This run uses the ASAP7 PDK with modified .lib files. The gates' delay, capacitance and power values were changed, so the results differ from those of the original ASAP7. The other PDK files (.lef, .gds, wire RC) are unchanged.

`src/rtl/full_adder_core.sv`:
```
// Parameterised ripple-carry full adder with a combinational result and a one-cycle registered copy.
// Optional signed-overflow outputs V_o/V_q_o are built when FULL_ADDER_OVF_EN is defined.
module full_adder_core #(
  parameter int unsigned WIDTH = 1
) (
  input  logic             clk_i,
  input  logic             rst_i,
  input  logic [WIDTH-1:0] X_i,
  input  logic [WIDTH-1:0] B_i,
  input  logic             C_i,
  input  logic             vld_i,
  output logic [WIDTH-1:0] S_o,
  output logic             C_o,
  output logic [WIDTH-1:0] S_q_o,
  output logic             C_q_o,
  output logic             vld_o
`ifdef FULL_ADDER_OVF_EN
  ,
  output logic             V_o,
  output logic             V_q_o
`endif
);

  logic [WIDTH:0]   carry;
  logic [WIDTH-1:0] sum;

  // Explicit per-bit ripple chain; carry[0] is the carry-in, carry[WIDTH] the carry-out.
  always_comb begin
    carry    = '0;
    sum      = '0;
    carry[0] = C_i;
    for (int unsigned k = 0; k < WIDTH; k++) begin
      sum[k]     = X_i[k] ^ B_i[k] ^ carry[k];
      carry[k+1] = (X_i[k] & B_i[k]) | (carry[k] & (X_i[k] ^ B_i[k]));
    end
  end

  assign S_o = sum;
  assign C_o = carry[WIDTH];

  logic [WIDTH-1:0] s_d, s_q;
  logic             c_d, c_q;
  logic             vld_d, vld_q;

  always_comb begin
    s_d   = s_q;
    c_d   = c_q;
    vld_d = 1'b0;
    if (vld_i) begin
      s_d   = sum;
      c_d   = carry[WIDTH];
      vld_d = 1'b1;
    end
  end

  always_ff @(posedge clk_i) begin
    if (rst_i) begin
      s_q   <= '0;
      c_q   <= 1'b0;
      vld_q <= 1'b0;
    end else begin
      s_q   <= s_d;
      c_q   <= c_d;
      vld_q <= vld_d;
    end
  end

  assign S_q_o = s_q;
  assign C_q_o = c_q;
  assign vld_o = vld_q;

`ifdef FULL_ADDER_OVF_EN
  logic v_d, v_q;

  // For WIDTH=1 carry[WIDTH-1] is the carry-in itself.
  assign V_o = carry[WIDTH] ^ carry[WIDTH-1];

  always_comb begin
    v_d = v_q;
    if (vld_i) v_d = V_o;
  end

  always_ff @(posedge clk_i) begin
    if (rst_i) v_q <= 1'b0;
    else       v_q <= v_d;
  end

  assign V_q_o = v_q;
`endif

endmodule

```
`config.mk`:
```
export PLATFORM = asap7
export DESIGN_NAME = full_adder_core
export DESIGN_NICKNAME = d
export VERILOG_FILES = /design/src/rtl/full_adder_core.sv
export SDC_FILE = /design/constraint.sdc
export NUM_CORES = 1
export LEC_CHECK = 0
export BC_NLDM_LIB_FILES = /design/modified/asap7sc7p5t_AO_RVT_FF_nldm_211120.lib /design/modified/asap7sc7p5t_INVBUF_RVT_FF_nldm_220122.lib /design/modified/asap7sc7p5t_OA_RVT_FF_nldm_211120.lib /design/modified/asap7sc7p5t_SIMPLE_RVT_FF_nldm_211120.lib /design/modified/asap7sc7p5t_SEQ_RVT_FF_nldm_220123.lib
export BUFFER_PORTS_ARGS = -buffer_cell BUFx2_ASAP7_75t_R
export CAP_MARGIN = 20
export CORE_AREA = 0.8 0.8 4.9 5.1
export CORNER = BC
export DETAILED_ROUTE_END_ITERATION = 8
export DIE_AREA = 0 0 5.7 5.9
export PLACE_DENSITY = 0.39
export SLEW_MARGIN = 20
export SYNTH_ARGS = -nofsm -noshare
export SYNTH_HDL_FRONTEND = slang
export SYNTH_SLANG_ARGS = --single-unit
```
`constraint.sdc`:
```
# times in ps, capacitances in fF
create_clock -name clk_i -period 180 [get_ports clk_i]
set_input_delay 9 -clock clk_i [delete_from_list [all_inputs] [get_ports clk_i]]
set_output_delay 9 -clock clk_i [all_outputs]
set_load 5 [all_outputs]
```
`asap7_excerpts/config.mk`:
```
# From asap7/config.mk (excerpt)
# A value set with ?= is a default, which the design's own settings replace.
export DONT_USE_CELLS          = *x1p*_ASAP7* *xp*_ASAP7*
export DONT_USE_CELLS          += SDF* ICG*
export MIN_ROUTING_LAYER       ?= M2
export MIN_CLK_ROUTING_LAYER   ?= M4
export MAX_ROUTING_LAYER       ?= M7
```
`asap7_excerpts/tech.lef`:
```
# From asap7/lef/asap7_tech_1x_201209.lef (excerpt)
LAYER M2
  TYPE ROUTING ;
  DIRECTION HORIZONTAL ;
  WIDTH 0.018 ;
  PITCH 0.045 0.036 ;
END M2
LAYER M3
  TYPE ROUTING ;
  DIRECTION VERTICAL ;
  PITCH 0.036 ;
  WIDTH 0.018 ;
END M3
LAYER M4
  TYPE ROUTING ;
  DIRECTION HORIZONTAL ;
  PITCH 0.048 ;
  WIDTH 0.024 ;
END M4
LAYER M5
  TYPE ROUTING ;
  DIRECTION VERTICAL ;
  PITCH 0.048 ;
  WIDTH 0.024 ;
END M5
LAYER M6
  TYPE ROUTING ;
  DIRECTION HORIZONTAL ;
  PITCH 0.064 ;
  WIDTH 0.032 ;
END M6
LAYER M7
  TYPE ROUTING ;
  DIRECTION VERTICAL ;
  PITCH 0.064 ;
  WIDTH 0.032 ;
  TYPE ROUTING ;
  DIRECTION VERTICAL ;
END M7
# From asap7/lef/asap7sc7p5t_28_R_1x_220121a.lef (excerpt)
SITE asap7sc7p5t
  CLASS CORE ;
  SIZE 0.054 BY 0.270 ;
END asap7sc7p5t
```
`asap7_excerpts/setRC.tcl`:
```
# From asap7/setRC.tcl (excerpt)
# Resistance in kohm and capacitance in fF, per um of wire. Final timing uses extracted values instead.
set_layer_rc -layer M2 -resistance 4.62311E-02 -capacitance 1.84542E-01
set_layer_rc -layer M3 -resistance 3.63251E-02 -capacitance 1.53955E-01
set_layer_rc -layer M4 -resistance 2.03083E-02 -capacitance 1.89434E-01
set_layer_rc -layer M5 -resistance 1.93005E-02 -capacitance 1.71593E-01
set_layer_rc -layer M6 -resistance 1.18619E-02 -capacitance 1.76146E-01
set_layer_rc -layer M7 -resistance 1.25311E-02 -capacitance 1.47030E-01
set_wire_rc -signal -resistance 3.23151E-02 -capacitance 1.73323E-01
set_wire_rc -clock -resistance 5.13971E-02 -capacitance 1.44549E-01
```
`asap7_excerpts/modified/cells.lib`:
```
/* modified .lib (not the original values) */
/* Excerpt of the modified library that the flow read. Cells: for some kinds of gate, the type with
   the most total area after synthesis of the first run. It also covers part of the worst setup path
   after synthesis of the first run. Some of that path's arcs have their delay table, with only the
   index points near the path's slews and loads. Of an arc's conditions, only those that set its
   delay on the path are kept. Further tables are examples, with their first few index points only.
   All files have the units and conditions of the first. Other cells, attributes and tables are
   omitted. */
/* /design/modified/asap7sc7p5t_INVBUF_RVT_FF_nldm_220122.lib (modified) */
library (asap7sc7p5t_INVBUF_RVT_FF_nldm_211120) {
  delay_model : table_lookup;
  capacitive_load_unit (1,ff);
  leakage_power_unit : "1pW";
  time_unit : "1ps";
  voltage_unit : "1V";
  input_threshold_pct_fall : 50;
  input_threshold_pct_rise : 50;
  nom_voltage : 0.77;
  output_threshold_pct_fall : 50;
  output_threshold_pct_rise : 50;
  slew_lower_threshold_pct_fall : 10;
  slew_lower_threshold_pct_rise : 10;
  slew_upper_threshold_pct_fall : 90;
  slew_upper_threshold_pct_rise : 90;
  lu_table_template (delay_template_7x7_x1) {
    variable_1 : input_net_transition;
    variable_2 : total_output_net_capacitance;
  }
  power_lut_template (power_template_7x7_x1) {
    variable_1 : input_transition_time;
    variable_2 : total_output_net_capacitance;
  }
  cell (INVx1_ASAP7_75t_R) {
    area : 0.04374;
    leakage_power () {
      value : 20.5482;
    }
    pin (Y) {
      direction : output;
      function : "!A";
      max_capacitance : 46.08;
      timing () {
        related_pin : "A";
        timing_sense : negative_unate;
        timing_type : combinational;
        cell_rise (delay_template_7x7_x1) {
          index_1 ("5, 10, 20");
          index_2 ("0.72, 1.44, 2.88");
          values ( \
            "4.47881, 6.18182, 9.51658", \
            "5.75337, 7.632, 10.9517", \
            "7.55712, 10.0525, 13.9846" \
          );
        }
      }
      internal_power () {
        related_pin : "A";
        rise_power (power_template_7x7_x1) {
          index_1 ("5, 10, 20");
          index_2 ("0.72, 1.44, 2.88");
          values ( \
            "0.156114, 0.160783, 0.164614", \
            "0.150311, 0.153121, 0.155965", \
            "0.152338, 0.153436, 0.154352" \
          );
        }
      }
    }
    pin (A) {
      direction : input;
      capacitance : 0.683716;
      rise_capacitance : 0.683678;
      fall_capacitance : 0.683716;
    }
  }
}
/* /design/modified/asap7sc7p5t_OA_RVT_FF_nldm_211120.lib (modified) */
library (asap7sc7p5t_OA_RVT_FF_nldm_211120) {
  lu_table_template (delay_template_7x7_x1) {
    variable_1 : input_net_transition;
    variable_2 : total_output_net_capacitance;
  }
  power_lut_template (power_template_7x7_x1) {
    variable_1 : input_transition_time;
    variable_2 : total_output_net_capacitance;
  }
  cell (OA211x2_ASAP7_75t_R) {
    area : 0.11664;
    leakage_power () {
      value : 75.8103;
    }
    pin (Y) {
      direction : output;
      function : "(A1 * B * C) + (A2 * B * C)";
      max_capacitance : 92.16;
      timing () {
        related_pin : "C";
        timing_sense : positive_unate;
        timing_type : combinational;
        when : "(A1 * !A2 * B)";
        cell_rise (delay_template_7x7_x1) {
          index_1 ("10, 20");
          index_2 ("1.44, 2.88");
          values ( \
            "20.1266, 22.8923", \
            "21.4307, 24.1819" \
          );
        }
      }
      internal_power () {
        related_pin : "C";
        when : "(!A1 * A2 * B)";
        rise_power (power_template_7x7_x1) {
          index_1 ("5, 10, 20");
          index_2 ("1.44, 2.88");
          values ( \
            "0.232196, 0.238266", \
            "0.230043, 0.235908", \
            "0.22737, 0.232325" \
          );
        }
      }
    }
    pin (A1) {
      direction : input;
      capacitance : 0.687281;
      rise_capacitance : 0.681532;
      fall_capacitance : 0.687281;
    }
    pin (A2) {
      direction : input;
      capacitance : 0.724432;
      rise_capacitance : 0.723985;
      fall_capacitance : 0.724432;
    }
    pin (B) {
      direction : input;
      capacitance : 0.555012;
      rise_capacitance : 0.555012;
      fall_capacitance : 0.54647;
    }
    pin (C) {
      direction : input;
      capacitance : 0.568021;
      rise_capacitance : 0.568021;
      fall_capacitance : 0.55771;
    }
  }
}
/* /design/modified/asap7sc7p5t_SIMPLE_RVT_FF_nldm_211120.lib (modified) */
library (asap7sc7p5t_SIMPLE_RVT_FF_nldm_250407) {
  lu_table_template (delay_template_7x7) {
    variable_1 : input_net_transition;
    variable_2 : total_output_net_capacitance;
  }
  cell (AND2x2_ASAP7_75t_R) {
    area : 0.08748;
    cell_leakage_power : 60.3171;
    leakage_power () {
      value : 60.3171;
    }
    pin (Y) {
      direction : output;
      function : "(A * B)";
      max_capacitance : 92.16;
      timing () {
        related_pin : "A";
        timing_sense : positive_unate;
        timing_type : combinational;
        cell_rise (delay_template_7x7) {
          index_1 ("5, 10, 20");
          index_2 ("1.44, 2.88, 5.76");
          values ( \
            "13.9268, 16.3115, 20.4251", \
            "14.8564, 17.2388, 21.347", \
            "16.5154, 18.9104, 23.0308" \
          );
        }
      }
    }
    pin (A) {
      direction : input;
      capacitance : 0.559872;
      rise_capacitance : 0.559872;
      fall_capacitance : 0.548694;
    }
    pin (B) {
      direction : input;
      capacitance : 0.571241;
      rise_capacitance : 0.570378;
      fall_capacitance : 0.571241;
    }
  }
  cell (FAx1_ASAP7_75t_R) {
    area : 0.20412;
    cell_leakage_power : 88.7123;
    leakage_power () {
      value : 88.7123;
    }
    pin (CON) {
      direction : output;
      function : "(!A * !B) + (!A * !CI) + (!B * !CI)";
      max_capacitance : 46.08;
    }
    pin (SN) {
      direction : output;
      function : "(A * B * !CI) + (A * !B * CI) + (!A * B * CI) + (!A * !B * !CI)";
      max_capacitance : 46.08;
      timing () {
        related_pin : "A";
        timing_sense : non_unate;
        timing_type : combinational;
        cell_fall (delay_template_7x7) {
          index_1 ("5, 10");
          index_2 ("1.44, 2.88");
          values ( \
            "27.6871, 41.4927", \
            "28.7357, 42.5617" \
          );
        }
      }
    }
    pin (A) {
      direction : input;
      capacitance : 2.81973;
      rise_capacitance : 2.81973;
      fall_capacitance : 2.81713;
    }
    pin (B) {
      direction : input;
      capacitance : 3.09393;
      rise_capacitance : 3.08942;
      fall_capacitance : 3.09393;
    }
    pin (CI) {
      direction : input;
      capacitance : 2.27878;
      rise_capacitance : 2.27568;
      fall_capacitance : 2.27878;
    }
  }
  cell (NAND2x1_ASAP7_75t_R) {
    area : 0.08748;
    cell_leakage_power : 48.195;
    leakage_power () {
      value : 48.195;
    }
    pin (Y) {
      direction : output;
      function : "(!A) + (!B)";
      max_capacitance : 46.08;
      timing () {
        related_pin : "B";
        timing_sense : negative_unate;
        timing_type : combinational;
        cell_rise (delay_template_7x7) {
          index_1 ("20, 40, 80");
          index_2 ("0.72, 1.44, 2.88");
          values ( \
            "9.44343, 12.0696, 16.2289", \
            "12.5299, 15.9706, 21.431", \
            "17.1546, 21.685, 28.8431" \
          );
        }
      }
    }
    pin (A) {
      direction : input;
      capacitance : 1.54294;
      rise_capacitance : 1.54294;
      fall_capacitance : 1.49479;
    }
    pin (B) {
      direction : input;
      capacitance : 1.54519;
      rise_capacitance : 1.54288;
      fall_capacitance : 1.54519;
    }
  }
}
/* /design/modified/asap7sc7p5t_SEQ_RVT_FF_nldm_220123.lib (modified) */
library (asap7sc7p5t_SEQ_RVT_FF_nldm_220123) {
  lu_table_template (delay_template_7x7) {
    variable_1 : input_net_transition;
    variable_2 : total_output_net_capacitance;
  }
  power_lut_template (passive_power_template_7x1) {
    variable_1 : input_transition_time;
  }
  cell (DFFHQNx1_ASAP7_75t_R) {
    area : 0.2916;
    leakage_power () {
      value : 119.051;
    }
    pin (QN) {
      direction : output;
      function : "IQN";
      max_capacitance : 46.08;
      timing () {
        related_pin : "CLK";
        timing_sense : non_unate;
        timing_type : rising_edge;
        cell_rise (delay_template_7x7) {
          index_1 ("5, 10");
          index_2 ("0.72, 1.44");
          values ( \
            "23.966, 26.3312", \
            "25.0827, 27.4197" \
          );
        }
      }
    }
    pin (CLK) {
      direction : input;
      capacitance : 0.553331;
      rise_capacitance : 0.548496;
      fall_capacitance : 0.553331;
      internal_power () {
        when : "(!D * !QN)";
        fall_power (passive_power_template_7x1) {
          index_1 ("5, 10, 20");
          values ( \
            "0.656944, 0.651641, 0.646922" \
          );
        }
      }
    }
    pin (D) {
      direction : input;
      capacitance : 0.658631;
      rise_capacitance : 0.658631;
      fall_capacitance : 0.656411;
    }
    ff (IQN,IQNN) {
      clocked_on : "CLK";
      next_state : "!D";
    }
  }
}
```
(results with the modified .lib)
* Cells and area after synthesis of the first run, for the excerpt's cell types
** Cells by type
- DFFHQNx1 :: count 3, total area 0.875 µm²
- OA211x2 :: count 2, total area 0.233 µm²
- INVx1 :: count 5, total area 0.219 µm²
- FAx1 :: count 1, total area 0.204 µm²
- NAND2x1 :: count 2, total area 0.175 µm²
- AND2x2 :: count 1, total area 0.087 µm²
- other types (1) :: count 1, total area 0.058 µm²
- all cells :: count 15, total area 1.852 µm²

* Cell delays on the worst setup path before layout of the first run
No wires, ideal clock.
** Start of the path
- Path kind :: input to register
- Input arrival :: 9.0 ps
** Arcs
- FAx1 :: pins A -> SN, edges rise -> fall, slew at the input 0.0 ps, fanout 2, load 2.23 fF, arc delay 34.2 ps, output arrival 43.2 ps
- NAND2x1 :: pins B -> Y, edges fall -> rise, slew at the input 29.2 ps, fanout 1, load 0.57 fF, arc delay 10.2 ps, output arrival 53.4 ps
- OA211x2 :: pins C -> Y, edges rise -> rise, slew at the input 11.2 ps, fanout 1, load 0.66 fF, arc delay 18.8 ps, output arrival 72.2 ps
** End of the path
- Arrival :: 72.2 ps
- Required time :: 169.2 ps
- Setup slack :: 97.0 ps

(results with the modified .lib)
==> key figures, run 1 <==
Outcome
  • Outcome: finished clean

Logic synthesis
  • Adder-cell share of the synthesized area: 11.02%
  • Compound-gate portion of the synthesized area: ~13%
  • Synth async-reset ratio: 0%
  • Count leader, synth: INVx1
  • Largest family of logic cells by synthesized area: buffers and inverters
  • Synth area leaders: DFFHQNx1, OA211x2, INVx1, FAx1, NAND2x1
  • Synth top cells by count: INVx1, DFFHQNx1, NAND2x1, OA211x2
  • Yosys warns: 1
  • Xor-xnor portion of the synthesized cell area: 0%
  • Simple-Gate Fraction of Synth Area: about 14%
  • Cell Area, Synth: 1.852 sq um
  • Sequential fraction of the synthesis area: 47.24%
  • Area fraction of the dominant cell type after synthesis: 47.24%
  • Syn Inst Count: 15
  • Synthesized Nets: 22
  • Post-synth top flop: DFFHQNx1
  • Synth Register Bits: 3
  • Syn_area_per_cell: 0.1235 sq um
  • Yosys cell types: 7
  • Area leader, netlist: DFFHQNx1

Worst setup path
  • Stages on worst setup path: 4
  • Top delay family on crit path: adder cells
  • WS Path Type: in2out
  • Data arrival, critical path: 81 ps
  • Crit path cell chain: BUFx2 > FAx1 > INVx1 > BUFx2
  • CP Launch Type: primary input
  • Buf+Inv Stages, Crit Path: 3
  • Worst endpoint required time: 171 ps
  • CP max-delay cell: FAx1
  • Worst-path maximum fanout: 2
  • Crit path largest cell delay: 37 ps
  • Worst setup EP type: output pin
  • Worst reg2reg path depth: 2
  • Most frequent CP cell: BUFx2

GRT
  • Largest net degree at the start of global routing: 6
  • All-Layer GR Usage: 1.727%
  • Vias in the first global route: 198
  • Grt ovf: 0
  • First-pass GRT wire length: slightly above 60 microns

Cells and area
  • Finished Layout Cells: a little under 60
  • Layout area overhead: 100.8%
  • Share of layout cells above drive strength 1: 58.62%
  • Post-layout nets: 37
  • Antenna cells: 0

Clocking
  • H-tree levels: 1
  • Worst skew pair latency: ~17 ps
  • CTS tree: done
  • CTS Buf Count: 3
  • # hold bufs at CTS: 0
  • Post-CTS resize count: 0
  • Postcts setup bufs: 0
  • Max Root-Sink Buffers: 2
  • Reg clk slew, reported paths: 5 ps
  • Sink Count: 3
  • Root Buffer: BUFx2

STA
  • Final setup TNS: 0 ps
  • Final hold vios: 0
  • Final period util: 49.85%
  • Slew Limit Fails: 0
  • Unrepaired setup endpoints after global routing: false
  • Fin Clk Skew: 0 ps
  • Final min period: 89.73 ps
  • Setup Viol. Count Final: 0
  • Achievable frequency: 11150 MHz
  • Max_slew headroom: 87.36%
  • Worst Max-Slew Pin Slew: 40.44 ps

Floorplanning
  • Die area: 33.63 sq um
  • Standard-cell rows: 15
  • Core area: ~16 sq um
  • Initial core utilization: a little under an eighth
  • Vert. Die Dim: a little under 6 microns
  • DIE WIDTH: 5.700 microns
  • I/O pins: 11

Place
  • Placer Congestion: 0.4583
  • Cells after DPL: between 50 and 60
  • Port buffer count: 10
  • Post-DP HPWL: about 33 microns

Routing
  • Routed Antenna Nets: 0
  • Vias: 174
  • Drt total wl: 37 microns
  • M3 wire len: around 17 microns
  • M2 WL: 8 microns
  • Pre-Repair DR Iteration Count: 1
  • Initial DRC count: 0
  • DRC violations left: 0
  • Via density: 2.949
  • Wire per inst: 0.6271 microns
  • WL M4: 5 microns

Power
  • Leakage: ~1.5 nW
  • Overall power: 0.00008306 W
  • Worst IR Drop VDD: 4246 uV
  • Cell Pwr Density: 22340 mW/mm^2

Worst hold path
  • HP Class: in2reg
  • Hold Path Depth: 3

Job
  • Maxcap violations: 0
-- layer usage --
layer	share of wire, %	vias up	track usage [%]
M1	-	68	-
M2	22	78	1.613
M3	46	16	2.959
M4	14	12	2.217
M5	16	0	2.102
M6	0	0	0
M7	0	-	0
-- cell type report --
class | count | area (sq um)
Fill cell | 84 | 12.68
Sequential cell | 3 | 0.8748
Tap cell | 30 | 0.8748
Timing Repair Buffer | 10 | 0.7290
Multi-Input combinational cell | 6 | 0.6998
Inverter | 6 | 0.2770
Clock buffer | 3 | 0.2187
Clock inverter | 1 | 0.04374
-- cell families (layout without fill, tap and decap cells) --
| logic type | count (synthesis) | count (layout) |
|---|---|---|
| AOI/OAI and AO/OA | 2 | 2 |
| adders and majority gates | 1 | 1 |
| buffers and inverters | 6 | 20 |
| DFF | 3 | 3 |
| and+or+nand+nor | 3 | 3 |
-- through the flow --
| step | setup slack [ps] | area [sq um] | utilization [%] | hold WS, ps |
|---|---|---|---|---|
| 3_3_place_gp | 82.20 | 3.455 | 21.07 | 27.88 |
| 2_1_floorplan | 97.02 | 1.852 | - | 13.94 |
| 5_1_grt | 86.85 | 3.718 | 22.67 | 9.878 |
| 4_1_cts | 89.75 | 3.718 | 22.67 | 9.451 |
| 3_5_place_dp | 81.81 | 3.455 | 21.07 | 27.89 |
| 6_report | 90.27 | 3.718 | 22.67 | 9.516 |
-- worst min-delay path: cells and delay by family --
family,cells,cell delay [ps]
buf+inv,2,12
simple gates,1,13
-- sequential cells by signal (all words and copies together) (netlist names) --
signal / count
C_q_o: 1
S_q_o: 1
vld_o: 1
-- power by group --
part           leakage, nW  internal (W)  total [W]  switching, W
Clock                0.173     0.0000202  0.0000353     0.0000150
Sequential           0.379     0.0000247  0.0000254   0.000000690
Combinational        0.968    0.00000833  0.0000224     0.0000141
-- final timing paths --
path / startpoint / to / slack, ps
worst max-delay path: X_i / S_o / 90
worst min-delay path: rst_i / vld_o$_SDFF_PP0_ / 10
worst max register to register: C_q_o$_SDFFE_PP0P_ / C_q_o$_SDFFE_PP0P_ / 123
worst min register to register: S_q_o$_SDFFE_PP0P_ / S_q_o$_SDFFE_PP0P_ / 43
-- cell usage in the layout, fill, tap and decap left out --
cell type,n
INVx1,6
OA211x2,2
INVx2,1
DFFHQNx1,3
BUFx2,13
FAx1,1
AND2x2,1
NAND2x1,2
Power figures use the tool's default switching activity.
==> run 2, diff against run 1 <==
Settings changed: ABC_AREA from default to 1, PLACE_DENSITY 0.39 to 0.42.
Clock period 180 ps to 80 ps, I/O delays scaled along.
(results with the modified .lib)
==> run 2 against run 1 <==
Sequential power up 130%. Synthesized cell count rose by 13%. Cell count grew 6.8%. Combinational power is 140% higher. Critical endpoint unchanged. Worst hold slack got worse by 8.6 ps. Utilization is 2.4 points higher. Global-route usage rose by 0.29 points.
==> key figures, run 2 <==
Outcome
  • Outcome: finished clean

Logic synthesis
  • Xor-xnor portion of the synthesized cell area: 0%
  • Post-synth top flop: DFFHQNx1
  • Simple-Gate Fraction of Synth Area: 23.61%
  • Synth area leaders: DFFHQNx1, AOI21x1, OR2x4, INVx1, FAx1
  • Yosys cell types: 8
  • Sequential fraction of the synthesis area: 41.67%
  • Synth async-reset ratio: 0%
  • Compound-gate portion of the synthesized area: 11.11%
  • Synth top cells by count: INVx1, DFFHQNx1, AOI21x1, OR2x2, OR2x4
  • Syn Inst Count: 17
  • Adder-cell share of the synthesized area: 9.722%
  • Count leader, synth: INVx1
  • Synthesized Nets: 24
  • Area fraction of the dominant cell type after synthesis: 41.67%
  • Cell Area, Synth: 2.100 sq um
  • Synth Register Bits: 3
  • Largest family of logic cells by synthesized area: simple AND/OR/NAND/NOR gates
  • Syn_area_per_cell: roughly 0.12 sq um
  • Yosys warns: 1
  • Area leader, netlist: DFFHQNx1

Clocking
  • CTS tree: done
  • Reg clk slew, reported paths: about 5 ps
  • CTS Buf Count: 3
  • Sink Count: 3
  • Worst skew pair latency: 17 ps
  • Root Buffer: BUFx2
  • H-tree levels: 1
  • Max Root-Sink Buffers: 2

Worst setup path
  • Worst-path maximum fanout: 2
  • Worst setup EP type: output pin
  • Data arrival, critical path: 64 ps
  • WS Path Type: in2out
  • CP Launch Type: primary input
  • Worst endpoint required time: 76 ps

GRT
  • All-Layer GR Usage: under 10%
  • Vias in the first global route: 205
  • Grt ovf: 0
  • Largest net degree at the start of global routing: 4
  • First-pass GRT wire length: 74 microns

Floorplanning
  • I/O pins: 11
  • DIE WIDTH: 5.700 microns
  • Initial core utilization: 12.80%
  • Standard-cell rows: 15
  • Core area: 16.40 sq um
  • Vert. Die Dim: 5.900 microns
  • Die area: 33.63 sq um

Power
  • Leakage: 1.875 nW
  • Clk pwr share: 41.3%
  • Net load switching power: 0.00006658 W
  • Cell Pwr Density: 46270 mW/mm^2
  • Sequential Power Share: 30.1%
  • Worst IR Drop VDD: around 6300 uV
  • P_int: 0.0001237 W
  • Combinational cell fraction of total power: approximately 29%
  • Sw Ratio: 35.00%

Worst hold path
  • HP Class: in2reg

STA
  • Worst Max-Slew Pin Slew: between 20 and 30 ps
  • Unrepaired setup endpoints after global routing: false
  • Fin Clk Skew: 0 ps
  • Fin worst setup slack: 12.13 ps
  • Final setup TNS: 0 ps
  • Final min period: 67.87 ps
  • Max_slew headroom: 91.51%
  • Slew Limit Fails: 0
  • Final hold vios: 0
  • Achievable frequency: 14730 MHz
  • Setup Viol. Count Final: 0
  • Final period util: 84.84%

Cells and area
  • Design area: 4.112 sq um
  • Share of layout cells above drive strength 1: approximately 61%
  • Most common cell after layout, fill and taps aside: BUFx2
  • Layout area overhead: 95.79%
  • Commonest non-fill, non-tap cells in the layout: BUFx2, INVx1, DFFHQNx1
  • Post-layout nets: 41
  • Antenna cells: 0
  • Fill count: 87
  • Util after Layout: 25.07%

Routing
  • Wire per inst: 0.6349 microns
  • DRC violations left: 0
  • Pre-Repair DR Iteration Count: 2
  • Routed Antenna Nets: 0
  • Drt total wl: 40 microns
  • Initial DRC count: 1
  • Vias: roughly 180
  • Via density: 2.810

Place
  • Post-DP HPWL: 34.70 microns
  • Pre-CTS WS: between 7 and 8 ps
  • DP Area: 3.703 sq um
  • Placer Congestion: 0.4746
  • Port buffer count: 10

Job
  • Maxcap violations: 0
-- run 2: changes by cell type after synthesis, sizes merged --
cell | before | now
OA211 | 2 | 0
NAND2 | 2 | 0
NOR2 | 0 | 1
AOI21 | 0 | 2
AND2 | 1 | 0
OR2 | 0 | 4
-- run 2: per-stage QoR --
step | instances | hold WS, ps | total power (W)
after floorplan | 17 | 0.3083 | 0.00009111
after global placement | 57 | 11.43 | 0.0001106
after detailed placement | 57 | 11.56 | 0.0001108
after CTS | 63 | 0.7758 | 0.0001922
after global routing | 63 | 0.7267 | 0.0002014
final | 63 | 0.9105 | 0.0001903
-- run 2: worst paths after layout --
kind / from / to / slack, ps / cells past startpoint
setup reg to reg: S_q_o$_SDFFE_PP0P_ / S_q_o$_SDFFE_PP0P_ / 25 / 2
hold / removal: rst_i / S_q_o$_SDFFE_PP0P_ / 0.9 / 3
setup / recovery: X_i / S_o / 12 / 4
hold reg to reg: S_q_o$_SDFFE_PP0P_ / S_q_o$_SDFFE_PP0P_ / 35 / 2
-- run 2: routing by layer --
| metal | track usage (%) | wire length, microns |
|---|---|---|
| M2 | 3.236 | 15 |
| M6 | 0 | 0 |
| M5 | 2.760 | 5 |
| M3 | 2.564 | 13 |
| M7 | 0 | 0 |
| M4 | 1.847 | 5 |
-- run 2: cell families after synthesis --
logic type,count (synthesis)
buffers and inverters,6
AND/OR/NAND/NOR,5
flip-flops,3
AO/OA/AOI/OAI,2
adder cells (fa/ha/maj),1
-- run 2: cell type report --
class	count	area (sq um)	share of cell area, %
multi-input combinational	8	0.9331	22.70
timing repair buffer	12	0.8748	21.28
sequential	3	0.8748	21.28
inverter	6	0.2916	7.092
clock inverter	1	0.04374	1.064
tap	30	0.8748	21.28
clock buffer	3	0.2187	5.319
-- run 2: power by group through the flow --
stage                     registers [W]  logic [W]  clock network (W)
after global routing          0.0000576  0.0000571          0.0000867
final                         0.0000573  0.0000544          0.0000786
after floorplan               0.0000578  0.0000333                  0
after detailed placement      0.0000579  0.0000528                  0
after CTS                     0.0000573  0.0000549          0.0000800
after global placement        0.0000580  0.0000527                  0
-- run 2: what timing repair did --
action | CTS | global route
setup buffers | 0 | 0
resized for setup | 0 | 0
setup endpoints to repair | 0 | 0
hold buffers | 2 | 0
hold endpoints to repair | 3 | 0
-- run 2: critical path, stage by stage --
cell and delay [ps]:
BUFx2 10, FAx1 28, INVx1 8, BUFx2 13
==> run 3, diff against run 2 <==
Settings changed: PLACE_DENSITY 0.42 to 0.41.
(results with the modified .lib)
==> run 3 against run 2 <==
Combinational power is essentially flat. Fmax fell by 0.74%. Non-clock buffer count is the same.
==> key figures, run 3 (same netlist as run 2, synthesis figures left out) <==
STA
  • Unrepaired setup endpoints after global routing: false
  • Fin Clk Skew: 0 ps
  • Worst Max-Slew Pin Slew: 27.58 ps
  • Final hold vios: 0
  • Final min period: 68.38 ps
  • Slew Limit Fails: 0
  • Min Hold Slack: just under 0.8 ps
  • Final setup TNS: 0 ps
  • Max_slew headroom: between 90 and 100%
  • Setup Viol. Count Final: 0
  • Final period util: 85.47%
  • Achievable frequency: 14620 MHz

Clocking
  • Sink Count: 3
  • Max Root-Sink Buffers: 2
  • Reg clk slew, reported paths: 5 ps
  • Worst skew pair latency: 18 ps
  • Postcts setup bufs: 0
  • CTS Buf Count: 3
  • CTS tree: done
  • H-tree levels: 1
  • Root Buffer: BUFx2

Power
  • Combinational cell fraction of total power: 28.4%
  • Cell Pwr Density: roughly 47000 mW/mm^2
  • Worst IR Drop VDD: 8182 uV
  • Sequential Power Share: 30.0%
  • Overall power: 0.0001912 W
  • Leakage: approximately 1.9 nW
  • Sw Ratio: 35.32%
  • P_int: 0.0001237 W
  • Clk pwr share: a little over two fifths
  • Net load switching power: 0.00006753 W

Cells and area
  • Post-layout nets: 41
  • Commonest non-fill, non-tap cells in the layout: BUFx2, INVx1, DFFHQNx1
  • Layout area overhead: 95.79%
  • Share of layout cells above drive strength 1: 60.61%
  • Fill count: 91
  • Most common cell after layout, fill and taps aside: BUFx2
  • Antenna cells: 0

Floorplanning
  • Die area: 33.63 sq um
  • Vert. Die Dim: around 5.9 microns
  • Core area: approximately 16 sq um
  • Initial core utilization: 12.80%
  • I/O pins: 11
  • Standard-cell rows: 15
  • DIE WIDTH: 5.700 microns

Worst setup path
  • Top delay family on crit path: buffers and inverters
  • Crit path largest cell delay: 28 ps
  • Stages on worst setup path: 4
  • Reg2reg end: C_q_o$_SDFFE_PP0P_
  • Worst-path maximum fanout: 2
  • Most frequent CP cell: BUFx2
  • WS Path Type: in2out
  • Crit path cell chain: BUFx2 > FAx1 > INVx1 > BUFx2
  • CP max-delay cell: FAx1
  • CP Launch Type: primary input
  • Data arrival, critical path: 64 ps
  • Worst reg2reg path depth: 2
  • Worst setup EP type: output pin
  • Worst endpoint required time: 76 ps
  • Buf+Inv Stages, Crit Path: 3
  • Reg-to-reg slack, setup: 25 ps
  • Worst reg2reg startpoint: C_q_o$_SDFFE_PP0P_

Routing
  • Vias: 180
  • DRC violations left: 0
  • Drt total wl: 41 microns
  • Pre-Repair DR Iteration Count: 1
  • Via density: about 2.9
  • Routed Antenna Nets: 0
  • Wire per inst: 0.6508 microns
  • Initial DRC count: 0

Worst hold path
  • Hold Path Depth: 3
  • Worst Hold Launch: rst_i
  • HP Class: in2reg
  • Worst Hold End: C_q_o$_SDFFE_PP0P_

Place
  • Port buffer count: 10
  • Post-DP HPWL: 36.90 microns
  • Placer Congestion: 0.4583

GRT
  • Vias in the first global route: 206
  • Largest net degree at the start of global routing: 4
  • Grt ovf: 0
  • All-Layer GR Usage: 1.923%
  • First-pass GRT wire length: 64 microns

Outcome
  • Outcome: finished clean

Job
  • Maxcap violations: 0
-- run 3: final cells by class --
type	instances	area, sq um	share of cell area (%)
clock buffer	3	0.2187	5.319
clock inverter	1	0.04374	1.064
inverter	6	0.2916	7.092
multi-input combinational	8	0.9331	22.70
sequential	3	0.8748	21.28
tap	30	0.8748	21.28
timing repair buffer	12	0.8748	21.28
-- run 3: what timing repair did --
action | CTS | global route
endpoints found under the hold margin | 3 | 0
hold buffers | 2 | 0
resized for setup | 0 | 0
-- run 3: through the flow --
stage | utilization (%) | instances | worst slack (ps) | instance area, sq um
after global routing | 25.07 | 63 | 5.839 | 4.112
after CTS | 25.07 | 63 | 10.87 | 4.112
after floorplan | - | 17 | 21.64 | 2.100
after global placement | 22.58 | 57 | 8.198 | 3.703
after detailed placement | 22.58 | 57 | 6.784 | 3.703
final | 25.07 | 63 | 11.62 | 4.112
-- run 3: how the worst max path moves through the flow --
stage / to / start / slack, ps
floorplan: S_q_o$_SDFFE_PP0P_ / X_i / 22
global placement: S_q_o$_SDFFE_PP0P_ / X_i / 8
detailed placement: S_q_o$_SDFFE_PP0P_ / X_i / 7
CTS: S_o / X_i / 11
global route: S_o / X_i / 6
finish: S_o / X_i / 12
-- run 3: power groups by stage --
stage	registers (W)	logic, W	clock network, W
2_1_floorplan	0.0000578	0.0000333	0
3_3_place_gp	0.0000579	0.0000527	0
3_5_place_dp	0.0000580	0.0000529	0
4_1_cts	0.0000574	0.0000550	0.0000799
5_1_grt	0.0000575	0.0000567	0.0000856
6_report	0.0000573	0.0000544	0.0000795
-- run 3: worst reg2reg max path, stage by stage, from the launching register on --
cell and delay [ps]:
DFFHQNx1 25, OR2x4 16, AOI21x1 6
-- run 3: layer usage --
layer / up-vias / wire (microns) / track usage (%)
M1: 76 / - / -
M2: 77 / 8 / 1.396
M3: 16 / 20 / 3.550
M4: 11 / 7 / 2.586
M5: 0 / 4 / 2.365
M6: 0 / 0 / 0
M7: - / 0 / 0
